This run uses the ASAP7 PDK with modified .lib files. The gates' delay, capacitance and power values were changed, so the results differ from those of the original ASAP7. The other PDK files (.lef, .gds, wire RC) are unchanged.

--- config.mk ---
export PLATFORM = asap7
export DESIGN_NAME = recovery_sequencer_flat
export DESIGN_NICKNAME = d
export VERILOG_FILES = /design/src/rtl/recovery_sequencer_if.sv /design/src/rtl/recovery_sequencer.sv /design/src/flat_wrapper.sv
export SDC_FILE = /design/constraint.sdc
export NUM_CORES = 1
export LEC_CHECK = 0
export BUFFER_PORTS_ARGS = -buffer_cell BUFx2_ASAP7_75t_R
export CAP_MARGIN = 0
export CELL_PAD_IN_SITES_DETAIL_PLACEMENT = 1
export CELL_PAD_IN_SITES_GLOBAL_PLACEMENT = 2
export CORE_MARGIN = 3
export CORE_UTILIZATION = 27
export CORNER = TC
export DETAILED_ROUTE_END_ITERATION = 16
export GPL_ROUTABILITY_DRIVEN = 1
export HOLD_SLACK_MARGIN = 8.0
export PLACE_DENSITY = 0.8
export SYNTH_ARGS = -nofsm -noshare
export SYNTH_HDL_FRONTEND = slang
export SYNTH_SLANG_ARGS = --single-unit
export TC_NLDM_LIB_FILES = /design/modified/asap7sc7p5t_AO_RVT_TT_nldm_211120.lib /design/modified/asap7sc7p5t_INVBUF_RVT_TT_nldm_220122.lib /design/modified/asap7sc7p5t_OA_RVT_TT_nldm_211120.lib /design/modified/asap7sc7p5t_SIMPLE_RVT_TT_nldm_211120.lib /design/modified/asap7sc7p5t_SEQ_RVT_TT_nldm_220123.lib
--- constraint.sdc ---
# times in ps, capacitances in fF
create_clock -name clock -period 310 [get_ports clock]
set_input_delay 77.5 -clock clock [delete_from_list [all_inputs] [get_ports clock]]
set_output_delay 77.5 -clock clock [all_outputs]
set_load 10 [all_outputs]
--- src/rtl/recovery_sequencer_if.sv ---
// Retire-side handshake bundle for the branch-mispredict recovery sequencer.
// The sequencer connects through the slave modport; the surrounding pipeline uses master.
`ifndef ARCH_REG_SZ
`define ARCH_REG_SZ 32
`endif
`ifndef ROB_SZ
`define ROB_SZ 64
`endif

interface recovery_sequencer_if #(
    parameter int ARCH_COUNT = `ARCH_REG_SZ,
    parameter int ROB_IDX_W  = $clog2(`ROB_SZ),
    parameter int ADDR_W     = 32,
    parameter int OPS_W      = $clog2(`ROB_SZ) + 1
);
    logic                  rob_mispredict;
    logic [ROB_IDX_W-1:0]  rob_mispred_idx;
    logic [ADDR_W-1:0]     mispred_target;
    logic [OPS_W-1:0]      outstanding_ops;

    logic                  flush_all;
    logic [ROB_IDX_W-1:0]  flush_rob_idx;
    logic                  freelist_restore;
    logic [ARCH_COUNT-1:0] map_copy_mask;
    logic                  fetch_redirect;
    logic [ADDR_W-1:0]     redirect_pc;
    logic                  dispatch_stall;
    logic                  retire_block;
    logic                  busy;
    logic                  overlap_err;

    modport master (
        output rob_mispredict, rob_mispred_idx, mispred_target, outstanding_ops,
        input  flush_all, flush_rob_idx, freelist_restore, map_copy_mask,
               fetch_redirect, redirect_pc, dispatch_stall, retire_block,
               busy, overlap_err
    );

    modport slave (
        input  rob_mispredict, rob_mispred_idx, mispred_target, outstanding_ops,
        output flush_all, flush_rob_idx, freelist_restore, map_copy_mask,
               fetch_redirect, redirect_pc, dispatch_stall, retire_block,
               busy, overlap_err
    );
endinterface

--- src/rtl/recovery_sequencer.sv ---
// Branch-mispredict recovery: flush, chunked arch->spec map copy, drain, single redirect.
// Optional perf counters (recovery_count, recovery_cycles) are built when RECOVERY_PERF_EN is defined.
module recovery_sequencer #(
    parameter int ARCH_COUNT     = `ARCH_REG_SZ,
    parameter int COPY_PER_CYCLE = 8,
    parameter int ROB_SZ         = `ROB_SZ,
    parameter int ADDR_W         = 32
`ifdef RECOVERY_PERF_EN
    ,
    parameter int CNT_W          = 16
`endif
) (
    input  logic clock,
    input  logic reset,
    recovery_sequencer_if.slave bus
`ifdef RECOVERY_PERF_EN
    ,
    output logic [CNT_W-1:0] recovery_count,
    output logic [CNT_W-1:0] recovery_cycles
`endif
);
    localparam int ROB_IDX_W  = $clog2(ROB_SZ);
    localparam int OPS_W      = $clog2(ROB_SZ) + 1;
    localparam int NUM_CHUNKS = (ARCH_COUNT + COPY_PER_CYCLE - 1) / COPY_PER_CYCLE;
    localparam int CHUNK_W    = (NUM_CHUNKS > 1) ? $clog2(NUM_CHUNKS) : 1;

    localparam logic [CHUNK_W-1:0] CHUNK_ZERO = CHUNK_W'(0);
    localparam logic [CHUNK_W-1:0] CHUNK_ONE  = CHUNK_W'(1);
    localparam logic [CHUNK_W-1:0] CHUNK_LAST = CHUNK_W'(NUM_CHUNKS - 1);

    typedef enum logic [2:0] {
        ST_IDLE     = 3'd0,
        ST_FLUSH    = 3'd1,
        ST_COPY     = 3'd2,
        ST_DRAIN    = 3'd3,
        ST_REDIRECT = 3'd4
    } state_t;

    state_t                state_r;
    logic [CHUNK_W-1:0]    chunk_r;
    logic [ROB_IDX_W-1:0]  idx_r;
    logic [ADDR_W-1:0]     pc_r;
    logic                  flush_all_r;
    logic                  freelist_restore_r;
    logic [ARCH_COUNT-1:0] map_copy_mask_r;
    logic                  fetch_redirect_r;
    logic                  busy_r;
    logic                  overlap_err_r;
    logic                  ops_idle_s;

    // Chunk k covers entries [k*CPC, (k+1)*CPC); the loop bound clips the last partial chunk.
    function automatic logic [ARCH_COUNT-1:0] chunk_mask(input logic [CHUNK_W-1:0] k);
        logic [ARCH_COUNT-1:0] m;
        int lo;
        lo = int'(k) * COPY_PER_CYCLE;
        m  = '0;
        for (int i = 0; i < ARCH_COUNT; i++) begin
            m[i] = (i >= lo) && (i < lo + COPY_PER_CYCLE);
        end
        return m;
    endfunction

    assign ops_idle_s = (bus.outstanding_ops == {OPS_W{1'b0}});

    // Recovery FSM; each output register is loaded with the value for the state being entered.
    always_ff @(posedge clock) begin
        if (reset) begin
            state_r            <= ST_IDLE;
            chunk_r            <= CHUNK_ZERO;
            idx_r              <= '0;
            pc_r               <= '0;
            flush_all_r        <= 1'b0;
            freelist_restore_r <= 1'b0;
            map_copy_mask_r    <= '0;
            fetch_redirect_r   <= 1'b0;
            busy_r             <= 1'b0;
            overlap_err_r      <= 1'b0;
        end else begin
            flush_all_r        <= 1'b0;
            freelist_restore_r <= 1'b0;
            map_copy_mask_r    <= '0;
            fetch_redirect_r   <= 1'b0;

            // A trigger outside IDLE (including the REDIRECT cycle) is dropped and flagged.
            if ((state_r != ST_IDLE) && bus.rob_mispredict) begin
                overlap_err_r <= 1'b1;
            end else begin
                overlap_err_r <= overlap_err_r;
            end

            case (state_r)
                ST_IDLE: begin
                    if (bus.rob_mispredict) begin
                        state_r            <= ST_FLUSH;
                        idx_r              <= bus.rob_mispred_idx;
                        pc_r               <= bus.mispred_target;
                        flush_all_r        <= 1'b1;
                        freelist_restore_r <= 1'b1;
                        busy_r             <= 1'b1;
                    end else begin
                        state_r <= ST_IDLE;
                        busy_r  <= 1'b0;
                    end
                end
                ST_FLUSH: begin
                    state_r         <= ST_COPY;
                    chunk_r         <= CHUNK_ZERO;
                    map_copy_mask_r <= chunk_mask(CHUNK_ZERO);
                    busy_r          <= 1'b1;
                end
                ST_COPY: begin
                    busy_r <= 1'b1;
                    if (chunk_r == CHUNK_LAST) begin
                        state_r <= ST_DRAIN;
                        chunk_r <= CHUNK_ZERO;
                    end else begin
                        state_r         <= ST_COPY;
                        chunk_r         <= chunk_r + CHUNK_ONE;
                        map_copy_mask_r <= chunk_mask(chunk_r + CHUNK_ONE);
                    end
                end
                ST_DRAIN: begin
                    busy_r <= 1'b1;
                    if (ops_idle_s) begin
                        state_r          <= ST_REDIRECT;
                        fetch_redirect_r <= 1'b1;
                    end else begin
                        state_r <= ST_DRAIN;
                    end
                end
                ST_REDIRECT: begin
                    state_r <= ST_IDLE;
                    busy_r  <= 1'b0;
                end
                default: begin
                    state_r <= ST_IDLE;
                    chunk_r <= CHUNK_ZERO;
                    busy_r  <= 1'b0;
                end
            endcase
        end
    end

    assign bus.flush_all        = flush_all_r;
    assign bus.flush_rob_idx    = idx_r;
    assign bus.freelist_restore = freelist_restore_r;
    assign bus.map_copy_mask    = map_copy_mask_r;
    assign bus.fetch_redirect   = fetch_redirect_r;
    assign bus.redirect_pc      = pc_r;
    assign bus.busy             = busy_r;
    assign bus.retire_block     = busy_r;
    assign bus.overlap_err      = overlap_err_r;
    // Stall already in the trigger cycle so the mispredicting group never renames.
    assign bus.dispatch_stall   = busy_r | (~busy_r & bus.rob_mispredict & ~reset);

`ifdef RECOVERY_PERF_EN
    localparam logic [CNT_W-1:0] CNT_ONE = CNT_W'(1);

    logic [CNT_W-1:0] recovery_count_r;
    logic [CNT_W-1:0] recovery_cycles_r;

    // Saturating counters: one count per FLUSH visit, one cycle per busy cycle.
    always_ff @(posedge clock) begin
        if (reset) begin
            recovery_count_r  <= '0;
            recovery_cycles_r <= '0;
        end else begin
            if ((state_r == ST_FLUSH) && (recovery_count_r != {CNT_W{1'b1}})) begin
                recovery_count_r <= recovery_count_r + CNT_ONE;
            end else begin
                recovery_count_r <= recovery_count_r;
            end
            if (busy_r && (recovery_cycles_r != {CNT_W{1'b1}})) begin
                recovery_cycles_r <= recovery_cycles_r + CNT_ONE;
            end else begin
                recovery_cycles_r <= recovery_cycles_r;
            end
        end
    end

    assign recovery_count  = recovery_count_r;
    assign recovery_cycles = recovery_cycles_r;
`endif
endmodule

--- src/flat_wrapper.sv ---
// flat-port wrapper written by rule: the top's interface ports become plain ports
module recovery_sequencer_flat 
#(
    parameter int ARCH_COUNT     = `ARCH_REG_SZ,
    parameter int COPY_PER_CYCLE = 8,
    parameter int ROB_SZ         = `ROB_SZ,
    parameter int ADDR_W         = 32

)
  (clock, reset, bus_rob_mispredict, bus_rob_mispred_idx, bus_mispred_target, bus_outstanding_ops, bus_flush_all, bus_flush_rob_idx, bus_freelist_restore, bus_map_copy_mask, bus_fetch_redirect, bus_redirect_pc, bus_dispatch_stall, bus_retire_block, bus_busy, bus_overlap_err);
  recovery_sequencer_if #(.ARCH_COUNT(ARCH_COUNT), .ROB_IDX_W(6), .ADDR_W(ADDR_W), .OPS_W(7)) bus_i ();
  input  logic clock;
  input  logic reset;
  input wire logic [$bits(bus_i.rob_mispredict)-1:0] bus_rob_mispredict;
  input wire logic [$bits(bus_i.rob_mispred_idx)-1:0] bus_rob_mispred_idx;
  input wire logic [$bits(bus_i.mispred_target)-1:0] bus_mispred_target;
  input wire logic [$bits(bus_i.outstanding_ops)-1:0] bus_outstanding_ops;
  output wire logic [$bits(bus_i.flush_all)-1:0] bus_flush_all;
  output wire logic [$bits(bus_i.flush_rob_idx)-1:0] bus_flush_rob_idx;
  output wire logic [$bits(bus_i.freelist_restore)-1:0] bus_freelist_restore;
  output wire logic [$bits(bus_i.map_copy_mask)-1:0] bus_map_copy_mask;
  output wire logic [$bits(bus_i.fetch_redirect)-1:0] bus_fetch_redirect;
  output wire logic [$bits(bus_i.redirect_pc)-1:0] bus_redirect_pc;
  output wire logic [$bits(bus_i.dispatch_stall)-1:0] bus_dispatch_stall;
  output wire logic [$bits(bus_i.retire_block)-1:0] bus_retire_block;
  output wire logic [$bits(bus_i.busy)-1:0] bus_busy;
  output wire logic [$bits(bus_i.overlap_err)-1:0] bus_overlap_err;
  assign bus_i.rob_mispredict = bus_rob_mispredict;
  assign bus_i.rob_mispred_idx = bus_rob_mispred_idx;
  assign bus_i.mispred_target = bus_mispred_target;
  assign bus_i.outstanding_ops = bus_outstanding_ops;
  assign bus_flush_all = bus_i.flush_all;
  assign bus_flush_rob_idx = bus_i.flush_rob_idx;
  assign bus_freelist_restore = bus_i.freelist_restore;
  assign bus_map_copy_mask = bus_i.map_copy_mask;
  assign bus_fetch_redirect = bus_i.fetch_redirect;
  assign bus_redirect_pc = bus_i.redirect_pc;
  assign bus_dispatch_stall = bus_i.dispatch_stall;
  assign bus_retire_block = bus_i.retire_block;
  assign bus_busy = bus_i.busy;
  assign bus_overlap_err = bus_i.overlap_err;
  recovery_sequencer #(.ARCH_COUNT(ARCH_COUNT), .COPY_PER_CYCLE(COPY_PER_CYCLE), .ROB_SZ(ROB_SZ), .ADDR_W(ADDR_W)) u_core (.clock(clock), .reset(reset), .bus(bus_i));
endmodule
--- asap7_excerpts/config.mk ---
# Some lines of asap7/config.mk
# A value set with ?= is a default, which the design's own settings replace.
export DONT_USE_CELLS          = *x1p*_ASAP7* *xp*_ASAP7*
export DONT_USE_CELLS          += SDF* ICG*
export IO_PLACER_H             ?= M4
export IO_PLACER_V             ?= M5
export MIN_ROUTING_LAYER       ?= M2
export MIN_CLK_ROUTING_LAYER   ?= M4
export MAX_ROUTING_LAYER       ?= M7
--- asap7_excerpts/tech.lef ---
# Some lines of asap7/lef/asap7_tech_1x_201209.lef
LAYER M2
  TYPE ROUTING ;
  DIRECTION HORIZONTAL ;
  WIDTH 0.018 ;
  PITCH 0.045 0.036 ;
END M2
LAYER M3
  TYPE ROUTING ;
  DIRECTION VERTICAL ;
  PITCH 0.036 ;
  WIDTH 0.018 ;
END M3
LAYER M4
  TYPE ROUTING ;
  DIRECTION HORIZONTAL ;
  PITCH 0.048 ;
  WIDTH 0.024 ;
END M4
LAYER M5
  TYPE ROUTING ;
  DIRECTION VERTICAL ;
  PITCH 0.048 ;
  WIDTH 0.024 ;
END M5
LAYER M6
  TYPE ROUTING ;
  DIRECTION HORIZONTAL ;
  PITCH 0.064 ;
  WIDTH 0.032 ;
END M6
LAYER M7
  TYPE ROUTING ;
  DIRECTION VERTICAL ;
  PITCH 0.064 ;
  WIDTH 0.032 ;
  TYPE ROUTING ;
  DIRECTION VERTICAL ;
END M7
# Some lines of asap7/lef/asap7sc7p5t_28_R_1x_220121a.lef
SITE asap7sc7p5t
  CLASS CORE ;
  SIZE 0.054 BY 0.270 ;
END asap7sc7p5t
--- asap7_excerpts/setRC.tcl ---
# Some lines of asap7/setRC.tcl
# kohm/um and fF/um, for estimates until the routed wires are extracted.
set_layer_rc -layer M2 -resistance 4.62311E-02 -capacitance 1.84542E-01
set_layer_rc -layer M3 -resistance 3.63251E-02 -capacitance 1.53955E-01
set_layer_rc -layer M4 -resistance 2.03083E-02 -capacitance 1.89434E-01
set_layer_rc -layer M5 -resistance 1.93005E-02 -capacitance 1.71593E-01
set_layer_rc -layer M6 -resistance 1.18619E-02 -capacitance 1.76146E-01
set_layer_rc -layer M7 -resistance 1.25311E-02 -capacitance 1.47030E-01
set_wire_rc -signal -resistance 3.23151E-02 -capacitance 1.73323E-01
set_wire_rc -clock -resistance 5.13971E-02 -capacitance 1.44549E-01
--- asap7_excerpts/modified/cells.lib ---
/* Modified .lib (not the original ASAP7 values) */
/* An excerpt, not the whole library; the values are the modified ones that the flow read. It holds,
   for a selection of cell families, the type with the most total area after synthesis (run 1). It
   also covers part of the worst setup path after layout (run 1). Some of that path's arcs have
   their delay table, with only the index points near the path's slews and loads. Further tables are
   examples, with their first few index points only. All files have the units and conditions of the
   first. Other cells, attributes and tables are omitted. */
/* /design/modified/asap7sc7p5t_AO_RVT_TT_nldm_211120.lib (modified) */
library (asap7sc7p5t_AO_RVT_TT_nldm_211120) {
  delay_model : table_lookup;
  capacitive_load_unit (1,ff);
  leakage_power_unit : "1pW";
  time_unit : "1ps";
  voltage_unit : "1V";
  nom_voltage : 0.7;
  lu_table_template (delay_template_7x7_x1) {
    variable_1 : input_net_transition;
    variable_2 : total_output_net_capacitance;
  }
  power_lut_template (power_template_7x7_x1) {
    variable_1 : input_transition_time;
    variable_2 : total_output_net_capacitance;
  }
  cell (AO21x1_ASAP7_75t_R) {
    area : 0.08748;
    leakage_power () {
      value : 86.1464;
    }
    pin (Y) {
      direction : output;
      function : "(A1 * A2) + (B)";
      max_capacitance : 46.08;
      timing () {
        related_pin : "A1";
        timing_sense : positive_unate;
        timing_type : combinational;
        cell_rise (delay_template_7x7_x1) {
          index_1 ("5, 10");
          index_2 ("0.72, 1.44, 2.88");
          values ( \
            "14.6408, 17.5144, 22.7361", \
            "15.6136, 18.4858, 23.7027" \
          );
        }
      }
      internal_power () {
        related_pin : "B";
        when : "(!A1 * !A2)";
        rise_power (power_template_7x7_x1) {
          index_1 ("5, 10, 20");
          index_2 ("0.72, 1.44, 2.88");
          values ( \
            "0.153629, 0.159792, 0.164836", \
            "0.147306, 0.15312, 0.158351", \
            "0.141111, 0.146011, 0.152611" \
          );
        }
      }
    }
    pin (A1) {
      direction : input;
      capacitance : 0.589387;
      rise_capacitance : 0.589387;
      fall_capacitance : 0.580328;
    }
    pin (A2) {
      direction : input;
      capacitance : 0.604221;
      rise_capacitance : 0.604221;
      fall_capacitance : 0.603787;
    }
    pin (B) {
      direction : input;
      capacitance : 0.604981;
      rise_capacitance : 0.598381;
      fall_capacitance : 0.604981;
    }
  }
}
/* /design/modified/asap7sc7p5t_INVBUF_RVT_TT_nldm_220122.lib (modified) */
library (asap7sc7p5t_INVBUF_RVT_TT_nldm_211120) {
  lu_table_template (delay_template_7x7_x1) {
    variable_1 : input_net_transition;
    variable_2 : total_output_net_capacitance;
  }
  cell (BUFx2_ASAP7_75t_R) {
    area : 0.0729;
    leakage_power () {
      value : 69.5773;
    }
    pin (Y) {
      direction : output;
      function : "A";
      max_capacitance : 92.16;
      timing () {
        related_pin : "A";
        timing_sense : positive_unate;
        timing_type : combinational;
        cell_rise (delay_template_7x7_x1) {
          index_1 ("40, 80, 160");
          index_2 ("2.88, 5.76, 11.52");
          values ( \
            "32.9024, 39.3503, 51.5975", \
            "40.7973, 47.2919, 59.605", \
            "51.378, 57.9789, 70.3212" \
          );
        }
      }
    }
    pin (A) {
      direction : input;
      capacitance : 0.518251;
      rise_capacitance : 0.518251;
      fall_capacitance : 0.518203;
    }
  }
  cell (INVx1_ASAP7_75t_R) {
    area : 0.04374;
    leakage_power () {
      value : 19.9519;
    }
    pin (Y) {
      direction : output;
      function : "!A";
      max_capacitance : 46.08;
      timing () {
        related_pin : "A";
        timing_sense : negative_unate;
        timing_type : combinational;
        cell_rise (delay_template_7x7_x1) {
          index_1 ("10, 20, 40");
          index_2 ("2.88, 5.76");
          values ( \
            "23.0262, 38.2215", \
            "28.1489, 43.1685", \
            "37.554, 53.1493" \
          );
        }
      }
    }
    pin (A) {
      direction : input;
      capacitance : 0.632327;
      rise_capacitance : 0.632327;
      fall_capacitance : 0.63204;
    }
  }
}
/* /design/modified/asap7sc7p5t_OA_RVT_TT_nldm_211120.lib (modified) */
library (asap7sc7p5t_OA_RVT_TT_nldm_211120) {
  lu_table_template (delay_template_7x7_x1) {
    variable_1 : input_net_transition;
    variable_2 : total_output_net_capacitance;
  }
  power_lut_template (power_template_7x7_x1) {
    variable_1 : input_transition_time;
    variable_2 : total_output_net_capacitance;
  }
  cell (OA211x2_ASAP7_75t_R) {
    area : 0.11664;
    leakage_power () {
      value : 99.821;
    }
    pin (Y) {
      direction : output;
      function : "(A1 * B * C) + (A2 * B * C)";
      max_capacitance : 92.16;
      timing () {
        related_pin : "A1";
        timing_sense : positive_unate;
        timing_type : combinational;
        cell_rise (delay_template_7x7_x1) {
          index_1 ("5, 10, 20");
          index_2 ("1.44, 2.88");
          values ( \
            "34.6454, 40.1591", \
            "36.5011, 42.0216", \
            "40.5771, 46.0777" \
          );
        }
      }
      internal_power () {
        related_pin : "C";
        when : "(!A1 * A2 * B)";
        rise_power (power_template_7x7_x1) {
          index_1 ("5, 10");
          index_2 ("1.44, 2.88, 5.76");
          values ( \
            "0.220766, 0.228017, 0.237282", \
            "0.218453, 0.225868, 0.23577" \
          );
        }
      }
    }
    pin (A1) {
      direction : input;
      capacitance : 0.639401;
      rise_capacitance : 0.632891;
      fall_capacitance : 0.639401;
    }
    pin (A2) {
      direction : input;
      capacitance : 0.677149;
      rise_capacitance : 0.676813;
      fall_capacitance : 0.677149;
    }
    pin (B) {
      direction : input;
      capacitance : 0.515894;
      rise_capacitance : 0.515894;
      fall_capacitance : 0.507689;
    }
    pin (C) {
      direction : input;
      capacitance : 0.529835;
      rise_capacitance : 0.529835;
      fall_capacitance : 0.518571;
    }
  }
}
/* /design/modified/asap7sc7p5t_SIMPLE_RVT_TT_nldm_211120.lib (modified) */
library (asap7sc7p5t_SIMPLE_RVT_TT_nldm_211120) {
  lu_table_template (delay_template_7x7_x1) {
    variable_1 : input_net_transition;
    variable_2 : total_output_net_capacitance;
  }
  cell (AND3x1_ASAP7_75t_R) {
    area : 0.08748;
    leakage_power () {
      value : 47.3572;
    }
    pin (Y) {
      direction : output;
      function : "(A * B * C)";
      max_capacitance : 46.08;
      timing () {
        related_pin : "A";
        timing_sense : positive_unate;
        timing_type : combinational;
        cell_rise (delay_template_7x7_x1) {
          index_1 ("5, 10, 20");
          index_2 ("0.72, 1.44");
          values ( \
            "28.9122, 33.905", \
            "30.6227, 35.6779", \
            "34.4059, 39.3158" \
          );
        }
      }
    }
    pin (A) {
      direction : input;
      capacitance : 0.719501;
      rise_capacitance : 0.718704;
      fall_capacitance : 0.719501;
    }
    pin (B) {
      direction : input;
      capacitance : 0.674678;
      rise_capacitance : 0.674678;
      fall_capacitance : 0.660143;
    }
    pin (C) {
      direction : input;
      capacitance : 0.673794;
      rise_capacitance : 0.673794;
      fall_capacitance : 0.657918;
    }
  }
  cell (NAND2x2_ASAP7_75t_R) {
    area : 0.1458;
    leakage_power () {
      value : 104.008;
    }
    pin (Y) {
      direction : output;
      function : "(!A) + (!B)";
      max_capacitance : 92.16;
      timing () {
        related_pin : "A";
        timing_sense : negative_unate;
        timing_type : combinational;
        cell_rise (delay_template_7x7_x1) {
          index_1 ("5, 10, 20");
          index_2 ("1.44, 2.88");
          values ( \
            "15.8743, 20.5499", \
            "18.4823, 23.0941", \
            "24.095, 28.7826" \
          );
        }
      }
    }
    pin (A) {
      direction : input;
      capacitance : 2.03737;
      rise_capacitance : 2.03737;
      fall_capacitance : 1.95839;
    }
    pin (B) {
      direction : input;
      capacitance : 2.16189;
      rise_capacitance : 2.16043;
      fall_capacitance : 2.16189;
    }
  }
  cell (NOR2x1_ASAP7_75t_R) {
    area : 0.08748;
    leakage_power () {
      value : 46.7758;
    }
    pin (Y) {
      direction : output;
      function : "(!A * !B)";
      max_capacitance : 46.08;
      timing () {
        related_pin : "A";
        timing_sense : negative_unate;
        timing_type : combinational;
        cell_rise (delay_template_7x7_x1) {
          index_1 ("5, 10, 20");
          index_2 ("0.72, 1.44, 2.88");
          values ( \
            "11.965, 15.582, 22.7076", \
            "13.9035, 17.549, 24.7116", \
            "16.9811, 21.0377, 28.2387" \
          );
        }
      }
    }
    pin (A) {
      direction : input;
      capacitance : 1.20163;
      rise_capacitance : 1.15649;
      fall_capacitance : 1.20163;
    }
    pin (B) {
      direction : input;
      capacitance : 1.22062;
      rise_capacitance : 1.22062;
      fall_capacitance : 1.21765;
    }
  }
  cell (OR3x1_ASAP7_75t_R) {
    area : 0.08748;
    leakage_power () {
      value : 81.9928;
    }
    pin (Y) {
      direction : output;
      function : "(A) + (B) + (C)";
      max_capacitance : 46.08;
      timing () {
        related_pin : "A";
        timing_sense : positive_unate;
        timing_type : combinational;
        cell_rise (delay_template_7x7_x1) {
          index_1 ("5, 10");
          index_2 ("0.72, 1.44, 2.88");
          values ( \
            "13.9699, 17.1832, 23.2897", \
            "15.7294, 18.9366, 25.0528" \
          );
        }
      }
    }
    pin (A) {
      direction : input;
      capacitance : 0.709811;
      rise_capacitance : 0.709811;
      fall_capacitance : 0.707294;
    }
    pin (B) {
      direction : input;
      capacitance : 0.663674;
      rise_capacitance : 0.650092;
      fall_capacitance : 0.663674;
    }
    pin (C) {
      direction : input;
      capacitance : 0.664018;
      rise_capacitance : 0.649168;
      fall_capacitance : 0.664018;
    }
  }
}
/* /design/modified/asap7sc7p5t_SEQ_RVT_TT_nldm_220123.lib (modified) */
library (asap7sc7p5t_SEQ_RVT_TT_nldm_220123) {
  lu_table_template (delay_template_7x7) {
    variable_1 : input_net_transition;
    variable_2 : total_output_net_capacitance;
  }
  power_lut_template (passive_power_template_7x1) {
    variable_1 : input_transition_time;
  }
  cell (DFFHQNx1_ASAP7_75t_R) {
    area : 0.2916;
    leakage_power () {
      value : 174.6;
    }
    pin (QN) {
      direction : output;
      function : "IQN";
      max_capacitance : 46.08;
      timing () {
        related_pin : "CLK";
        timing_sense : non_unate;
        timing_type : rising_edge;
        cell_fall (delay_template_7x7) {
          index_1 ("20, 40, 80");
          index_2 ("0.72, 1.44");
          values ( \
            "49.3986, 54.5266", \
            "54.9234, 60.0435", \
            "62.4772, 67.6253" \
          );
        }
      }
    }
    pin (CLK) {
      direction : input;
      capacitance : 0.564936;
      rise_capacitance : 0.564616;
      fall_capacitance : 0.564936;
      internal_power () {
        when : "(!D * !QN)";
        fall_power (passive_power_template_7x1) {
          index_1 ("5, 10, 20");
          values ( \
            "0.487761, 0.484844, 0.47983" \
          );
        }
      }
    }
    pin (D) {
      direction : input;
      capacitance : 0.664998;
      rise_capacitance : 0.664998;
      fall_capacitance : 0.66129;
    }
    ff (IQN,IQNN) {
      clocked_on : "CLK";
      next_state : "!D";
    }
  }
}
(results with the modified .lib)
Cells and area after synthesis (run 1), for the excerpt's cell types --
Cells by type:
- DFFHQNx1 | number 51, total area 14.872 um2
- OA211x2 | number 39, total area 4.549 um2
- AO21x1 | number 41, total area 3.587 um2
- BUFx2 | number 46, total area 3.353 um2
- INVx1 | number 53, total area 2.318 um2
- AND3x1 | number 9, total area 0.787 um2
- OR3x1 | number 3, total area 0.262 um2
- NOR2x1 | number 2, total area 0.175 um2
- NAND2x2 | number 1, total area 0.146 um2
- other types (13) | number 23, total area 2.770 um2
- all cells | number 268, total area 32.820 um2

Cell delays on the worst setup path of the routed design (run 1) --
Loads are pin plus wire capacitance. Wire resistance can move a delay away from a plain table lookup.
Start of the path: path kind reg2out, launch clock arrival 63.2 ps
Arc by arc:
- DFFHQNx1 | timing arc CLK -> QN, transitions rise -> fall, wire delay to the input 0.0 ps, slew at the input 32.5 ps, load 0.66 fF, arc delay 52.4 ps, arrival at the output 115.6 ps
- INVx1 | timing arc A -> Y, transitions fall -> rise, wire delay to the input 0.0 ps, slew at the input 17.5 ps, load 4.50 fF, arc delay 35.2 ps, arrival at the output 150.8 ps
- BUFx2 | timing arc A -> Y, transitions rise -> rise, wire delay to the input 0.4 ps, slew at the input 58.6 ps, load 10.50 fF, arc delay 51.9 ps, arrival at the output 203.2 ps
At the end point: arrival time 205.4 ps, required time 232.5 ps, slack 27.1 ps

(results with the modified .lib)
==> key figures, run 1 <==
Yosys
  – Post-synthesis compound-gate area fraction: 26.12%
  – Syn Inst Count: 268
  – Prevailing post-synth register cell: DFFHQNx1
  – Yosys top cell area share: 45.31%
  – Area leader, netlist: DFFHQNx1
  – Cell area after synthesis: 32.82 sq um
  – Adder-Cell Fraction of Synth Area: 0%
  – Largest family of logic cells by synthesized area: compound AO/OA/AOI/OAI gates
  – Async set or reset register ratio after synthesis: 0%
  – Synth unique cells: 22
  – Top cells by area, synth: DFFHQNx1 (45%), OA211x2 (14%), AO21x1 (11%)
  – Post-Syn Area per Cell: 0.1225 sq um
  – Xor-xnor portion of the synthesized cell area: 0%
  – Flip-flop and latch count after synthesis: 51
  – Share of synthesized cell area in and, or, nand and nor gates: 8.618%
  – Synth Net Count: 316
  – Yosys synthesis warning count: 1
  – Register area share after synthesis: 45.31%

Detailed routing
  – Residual DRC: 0
  – M4 Routed Length: 243 um
  – Final wirelength: 1052 um
  – WL per Instance: 2.407 um
  – Pre-antenna DRT Iters: 4
  – Routed M3 length: 338 um
  – First-iteration detailed-routing DRC count: 73
  – Via Count: 2517
  – WL M2: 362 um
  – Vias per cell: 5.760
  – Final ANT Viol Nets: 0

Clocking
  – CTS root buffer: BUFx4
  – Post-cts resize count: 0
  – Post-CTS Setup Bufs: 0
  – Maximum buffer depth of the clock tree: 2
  – Clock sink count: 51
  – H-tree depth: 2
  – CTS Buf Count: 5
  – Worst skew pair latency: 62 ps
  – Clock transition at path regs: 33 ps
  – CTS tree: built
  – Hold buffers post-CTS: 0

Placed design
  – Count of input and output buffers: 124
  – Post-place setup slack: 40.47 ps
  – Post-detail-place hpwl: 871.4 um
  – Final GP Congestion: 0.5105
  – Dpl cells: 429

Setup path
  – CP max FO: 8
  – Crit-path leading delay family: buffers and inverters
  – Worst Setup Start Kind: flip-flop
  – Worst Path Arrival: 205 ps
  – Crit-path cells: INVx1 > BUFx2
  – Slowest cell on crit path: DFFHQNx1
  – Setup crit end kind: output pin
  – Critical Path RT: 233 ps
  – CP max stage delay: 52 ps
  – Setup Crit Path Kind: reg -> out
  – Worst path buffer plus inverter count: 2

Layout
  – Layout area overhead: 27.23%
  – Number of fill cells in the layout: 755
  – Layout cell share with drive strength beyond 1: 53.20%
  – FF+latch area: 14.87 sq um
  – N_diodes: 0
  – Commonest non-fill, non-tap cell in the layout: BUFx2
  – Commonest non-fill, non-tap cells in the layout: BUFx2 (124), INVx1 (52), DFFHQNx1 (51)
  – Area of the multi-input gates: 11.40 sq um
  – Final net count: 406
  – Non-filler cells, final: 437

Floorplanning
  – Die W: 17.03 um
  – Die Area: 289.9 sq um
  – Die height: 17.03 um
  – IO Count: 125
  – Site Rows: 39
  – Core Region: 115.4 sq um
  – Initial cell density of the core: 28.43%

Global routing
  – Largest net degree at the start of global routing: 41
  – Total global routing overflow: 0
  – Vias in the first global route: 2533
  – First-pass GRT wire length: 1500 um
  – Total track usage: 4.214%

STA
  – RSZ-0062 raised after global routing: false
  – Final worst setup slack: 27.15 ps
  – Fin. max-slew vios: 0
  – Fmax achieved: 3535 MHz
  – Setup TNS: 0 ps
  – Worst-Margin Slew: 79.45 ps
  – Fin. Hold Viols: 0
  – Slew HR: 75.17%
  – Minimum clock period: 282.9 ps
  – Setup Skew: 3.259 ps
  – Final worst path period share: 91.24%
  – Endpoints failing setup: 0

Pwr
  – Worst ir drop on vdd: 3139 uV
  – Clock network power share: 22.7%
  – Logic pwr share: 40.3%
  – Pint: 0.3133 mW
  – P per Cell Area: 12310 nW/um^2
  – Pleak: 22.93 nW
  – Sequential power share: 36.9%
  – Switching share of power: 39.02%
  – Sw power: 0.2005 mW

Run status
  – Status: finished, final reports clean

Run
  – MaxCap Viol Count: 0

Hold path
  – Hold WC Path Type: in -> reg
==> area by class of cell <==
class,instances,share of cell area (%)
repair buffers,134,24.16
clock inverters,1,0.1746
flip-flops and latches,51,35.61
multi-input cells,113,27.30
well taps,78,5.447
clock buffers,7,1.711
inverters,53,5.587
==> layer usage <==
layer,global-route usage (%),share of wire [%]
M2,7.932,34
M3,5.830,32
M4,5.124,23
M5,2.539,10
M6,0,0
M7,0,0
==> stage by stage <==
| step | instance area, sq um | utilization [%] | power (mW) | hold WS [ps] |
|---|---|---|---|---|
| detailed placement | 40.97 | 35.49 | 0.4064 | 79.86 |
| floorplan | 32.82 | - | 0.3680 | 75.17 |
| global route | 41.76 | 36.18 | 0.5295 | 27.12 |
| global placement | 40.97 | 35.49 | 0.4055 | 80.29 |
| CTS | 41.76 | 36.18 | 0.5188 | 28.08 |
| finish | 41.76 | 36.18 | 0.5138 | 28.61 |
==> state kept, by name, indices dropped and copies added (netlist names) <==
name and cells:
u_core.bus.flush_all 1, u_core.bus.flush_rob_idx 6, u_core.bus.overlap_err 1, u_core.state_r 3
u_core.chunk_r 2, u_core.bus.map_copy_mask 4, u_core.bus.fetch_redirect 1, u_core.bus.busy 1
u_core.bus.redirect_pc 32
==> worst paths after layout <==
kind | start | to | slack (ps) | depth (start not counted)
min | reset | u_core.bus.overlap_err$_SDFFE_PP0P_ | 29 | 2
max | u_core.bus.map_copy_mask[8]$_SDFF_PP0_ | bus_map_copy_mask[14] | 27 | 2
min reg2reg | u_core.chunk_r[0]$_SDFFE_PP0N_ | u_core.bus.map_copy_mask[8]$_SDFF_PP0_ | 79 | 1
max reg2reg | u_core.state_r[1]$_SDFF_PP0_ | u_core.chunk_r[1]$_SDFFE_PP0N_ | 63 | 5
==> cells by family after synthesis <==
| family | Yosys count |
|---|---|
| AOI/OAI and AO/OA | 84 |
| buffers and inverters | 104 |
| DFF | 51 |
| and+or+nand+nor | 29 |
==> cells in the mapped netlist (2+ instances only) <==
cell	n
AND2x2	5
AND3x1	9
AND4x1	4
AO21x1	41
BUFx12f	2
BUFx2	46
DFFHQNx1	51
INVx1	53
NOR2x1	2
OA211x2	39
OA21x2	2
OR3x1	3
OR4x1	2
==> power groups by stage <==
stage	Clock, mW	Combinational (mW)	Sequential, mW
6_report	0.117	0.207	0.190
3_3_place_gp	0	0.209	0.197
5_1_grt	0.124	0.215	0.191
4_1_cts	0.119	0.210	0.190
3_5_place_dp	0	0.209	0.197
2_1_floorplan	0	0.172	0.196
(Power assumes the default switching activity.)
==> run 2, diff against run 1 <==
Settings changed: CORE_ASPECT_RATIO from default to 1.5.
(results with the modified .lib)
==> run 2 against run 1 <==
  * Sequential share of layout area fell by 0.73 points
  * Die area rose by 0.93%
  * Critical endpoint is now bus_map_copy_mask[26]
  * Worst setup slack got worse by 0.49 ps
  * Via count rose by 0.91%
  * Largest power group unchanged
==> key figures, run 2 (synthesis gave the netlist of run 1 again) <==
Global routing
  – Vias in the first global route: 2610 (+3.0%)
  – Largest net degree at the start of global routing: 41 (unchanged)
  – Total track usage: 4.264% (+0.050 points)
  – First-pass GRT wire length: 1542 um (+2.8%)
  – Total global routing overflow: 0 (unchanged)

Pwr
  – P per Cell Area: 13160 nW/um^2 (+6.9%)
  – Worst ir drop on vdd: 3073 uV (-2.1%)
  – Pleak: 23.20 nW (+1.1%)
  – Tot Pwr: 0.5609 mW (+9.2%)

Floorplanning
  – Die W: 15.00 um (-12%)
  – Site Rows: 49 (+26%)
  – Die Area: 292.6 sq um (+0.93%)
  – IO Count: 125 (unchanged)
  – Initial cell density of the core: 27.67% (-0.76 points)
  – Core Region: 118.6 sq um (+2.7%)
  – Die height: 19.50 um (+15%)

Detailed routing
  – Pre-antenna DRT Iters: 3 (-1)
  – M4 Routed Length: 157 um (-35%)
  – Routed M3 length: 417 um (+23%)
  – DR top layer: M5
  – Via Count: 2540 (+0.91%)
  – Final ANT Viol Nets: 0 (unchanged)
  – WL M2: 334 um (-7.7%)
  – WL per Instance: 2.311 um (-4.0%)
  – Vias per cell: 5.558 (-3.5%)
  – First-iteration detailed-routing DRC count: 69 (-5.5%)
  – Residual DRC: 0 (unchanged)
  – Final wirelength: 1056 um (+0.38%)

STA
  – Minimum clock period: 283.3 ps (+0.4938 ps)
  – Final worst setup slack: 26.66 ps (-0.4938 ps)
  – Worst-Margin Slew: 124.7 ps (+45.27 ps)
  – Slew HR: 61.03% (-14 points)
  – Setup TNS: 0 ps (unchanged)
  – RSZ-0062 raised after global routing: false
  – Fin. Hold Viols: 0 (unchanged)
  – Fin. max-slew vios: 0 (unchanged)
  – Fmax achieved: 3529 MHz (-0.17%)
  – Final worst path period share: 91.40% (+0.16 points)
  – Endpoints failing setup: 0 (unchanged)
  – Setup Skew: 3.934 ps (+0.6751 ps)

Setup path
  – Worst Setup Start Kind: flip-flop
  – CP max FO: 8 (unchanged)
  – Worst Path Arrival: 206 ps (about the same)
  – Critical Path RT: 233 ps (about the same)
  – Setup crit end kind: output pin
  – Setup Crit Path Kind: reg -> out
  – Reg-to-reg slack, setup: 49 ps (-14 ps)

Placed design
  – Post-detail-place hpwl: 857 um (-1.7%)
  – Final GP Congestion: 0.5294 (+3.7%)
  – Count of input and output buffers: 124 (unchanged)
  – Post-place setup slack: 45.94 ps (+5.471 ps)

Clocking
  – Worst skew pair latency: 64 ps (+3 ps)
  – CTS Buf Count: 5 (unchanged)
  – Post-CTS Setup Bufs: 0 (unchanged)
  – Post-cts resize count: 0 (unchanged)
  – Clock transition at path regs: 33 ps (about the same)
  – Hold buffers post-CTS: 0 (unchanged)
  – CTS tree: built
  – Clock sink count: 51 (unchanged)
  – CTS root buffer: BUFx4
  – Maximum buffer depth of the clock tree: 2 (unchanged)
  – H-tree depth: 2 (unchanged)

Layout
  – Layout area overhead: 29.90%
  – Commonest non-fill, non-tap cells in the layout: BUFx2 (124), INVx1 (52), DFFHQNx1 (51)
  – N_diodes: 0 (unchanged)
  – Final net count: 406 (unchanged)
  – Commonest non-fill, non-tap cell in the layout: BUFx2
  – Max FFs per register: 32 (unchanged)
  – Layout cell share with drive strength beyond 1: 53.20% (unchanged)
  – Number of fill cells in the layout: 776 (+2.8%)

Run status
  – Status: finished, final reports clean

Hold path
  – Hold WC Path Type: in -> reg

Run
  – MaxCap Viol Count: 0 (unchanged)
## run 2: cell count changes in the layout (fill, tap and decap cells not counted), sizes merged
cell / previous run / this run
BUF: 141 / 142
INV: 54 / 53
## run 2: path summary, 6_finish.rpt
check / startpoint / end / depth (start not counted)
worst min-delay path: reset / u_core.bus.overlap_err$_SDFFE_PP0P_ / 2
worst max-delay path: u_core.bus.map_copy_mask[30]$_SDFF_PP0_ / bus_map_copy_mask[26] / 2
worst min register to register: u_core.bus.overlap_err$_SDFFE_PP0P_ / u_core.bus.overlap_err$_SDFFE_PP0P_ / 2
worst max register to register: u_core.state_r[2]$_SDFF_PP0_ / u_core.bus.redirect_pc[17]$_SDFFE_PP0P_ / 4
## run 2: report_power, final
part | switching (mW) | internal (mW)
clock | 0.0736 | 0.0921
combinational | 0.127 | 0.0787
sequential | 0.00572 | 0.184
total | 0.206 | 0.355
## run 2: metrics by stage
stage / cell area, sq um / hold WS, ps / utilization (%) / instances
after floorplan: 32.82 / 75.17 / - / 268
after global placement: 41.38 / 78.75 / 34.89 / 449
after detailed placement: 41.38 / 79.71 / 34.89 / 449
after CTS: 42.63 / 27.33 / 35.95 / 457
after global routing: 42.63 / 27.24 / 35.95 / 457
final: 42.63 / 28.15 / 35.95 / 457
## run 2: cell type report
| class | instances | area (sq um) | share of cell area (%) |
|---|---|---|---|
| multi-input combinational | 113 | 11.40 | 26.74 |
| timing repair buffer | 134 | 9.914 | 23.26 |
| clock buffer | 8 | 1.254 | 2.941 |
| inverter | 53 | 2.333 | 5.472 |
| sequential | 51 | 14.87 | 34.88 |
| tap | 98 | 2.858 | 6.703 |
## run 2: layer usage
| layer | vias up | track usage (%) |
|---|---|---|
| M1 | 1032 | - |
| M2 | 1279 | 6.891 |
| M3 | 157 | 7.201 |
| M4 | 72 | 3.574 |
| M5 | 0 | 3.755 |
| M6 | 0 | 0 |
| M7 | - | 0 |
## run 2: critical path: stages, from the launching register on
cell	delay, ps
DFFHQNx1	53
INVx1	35
BUFx2	52
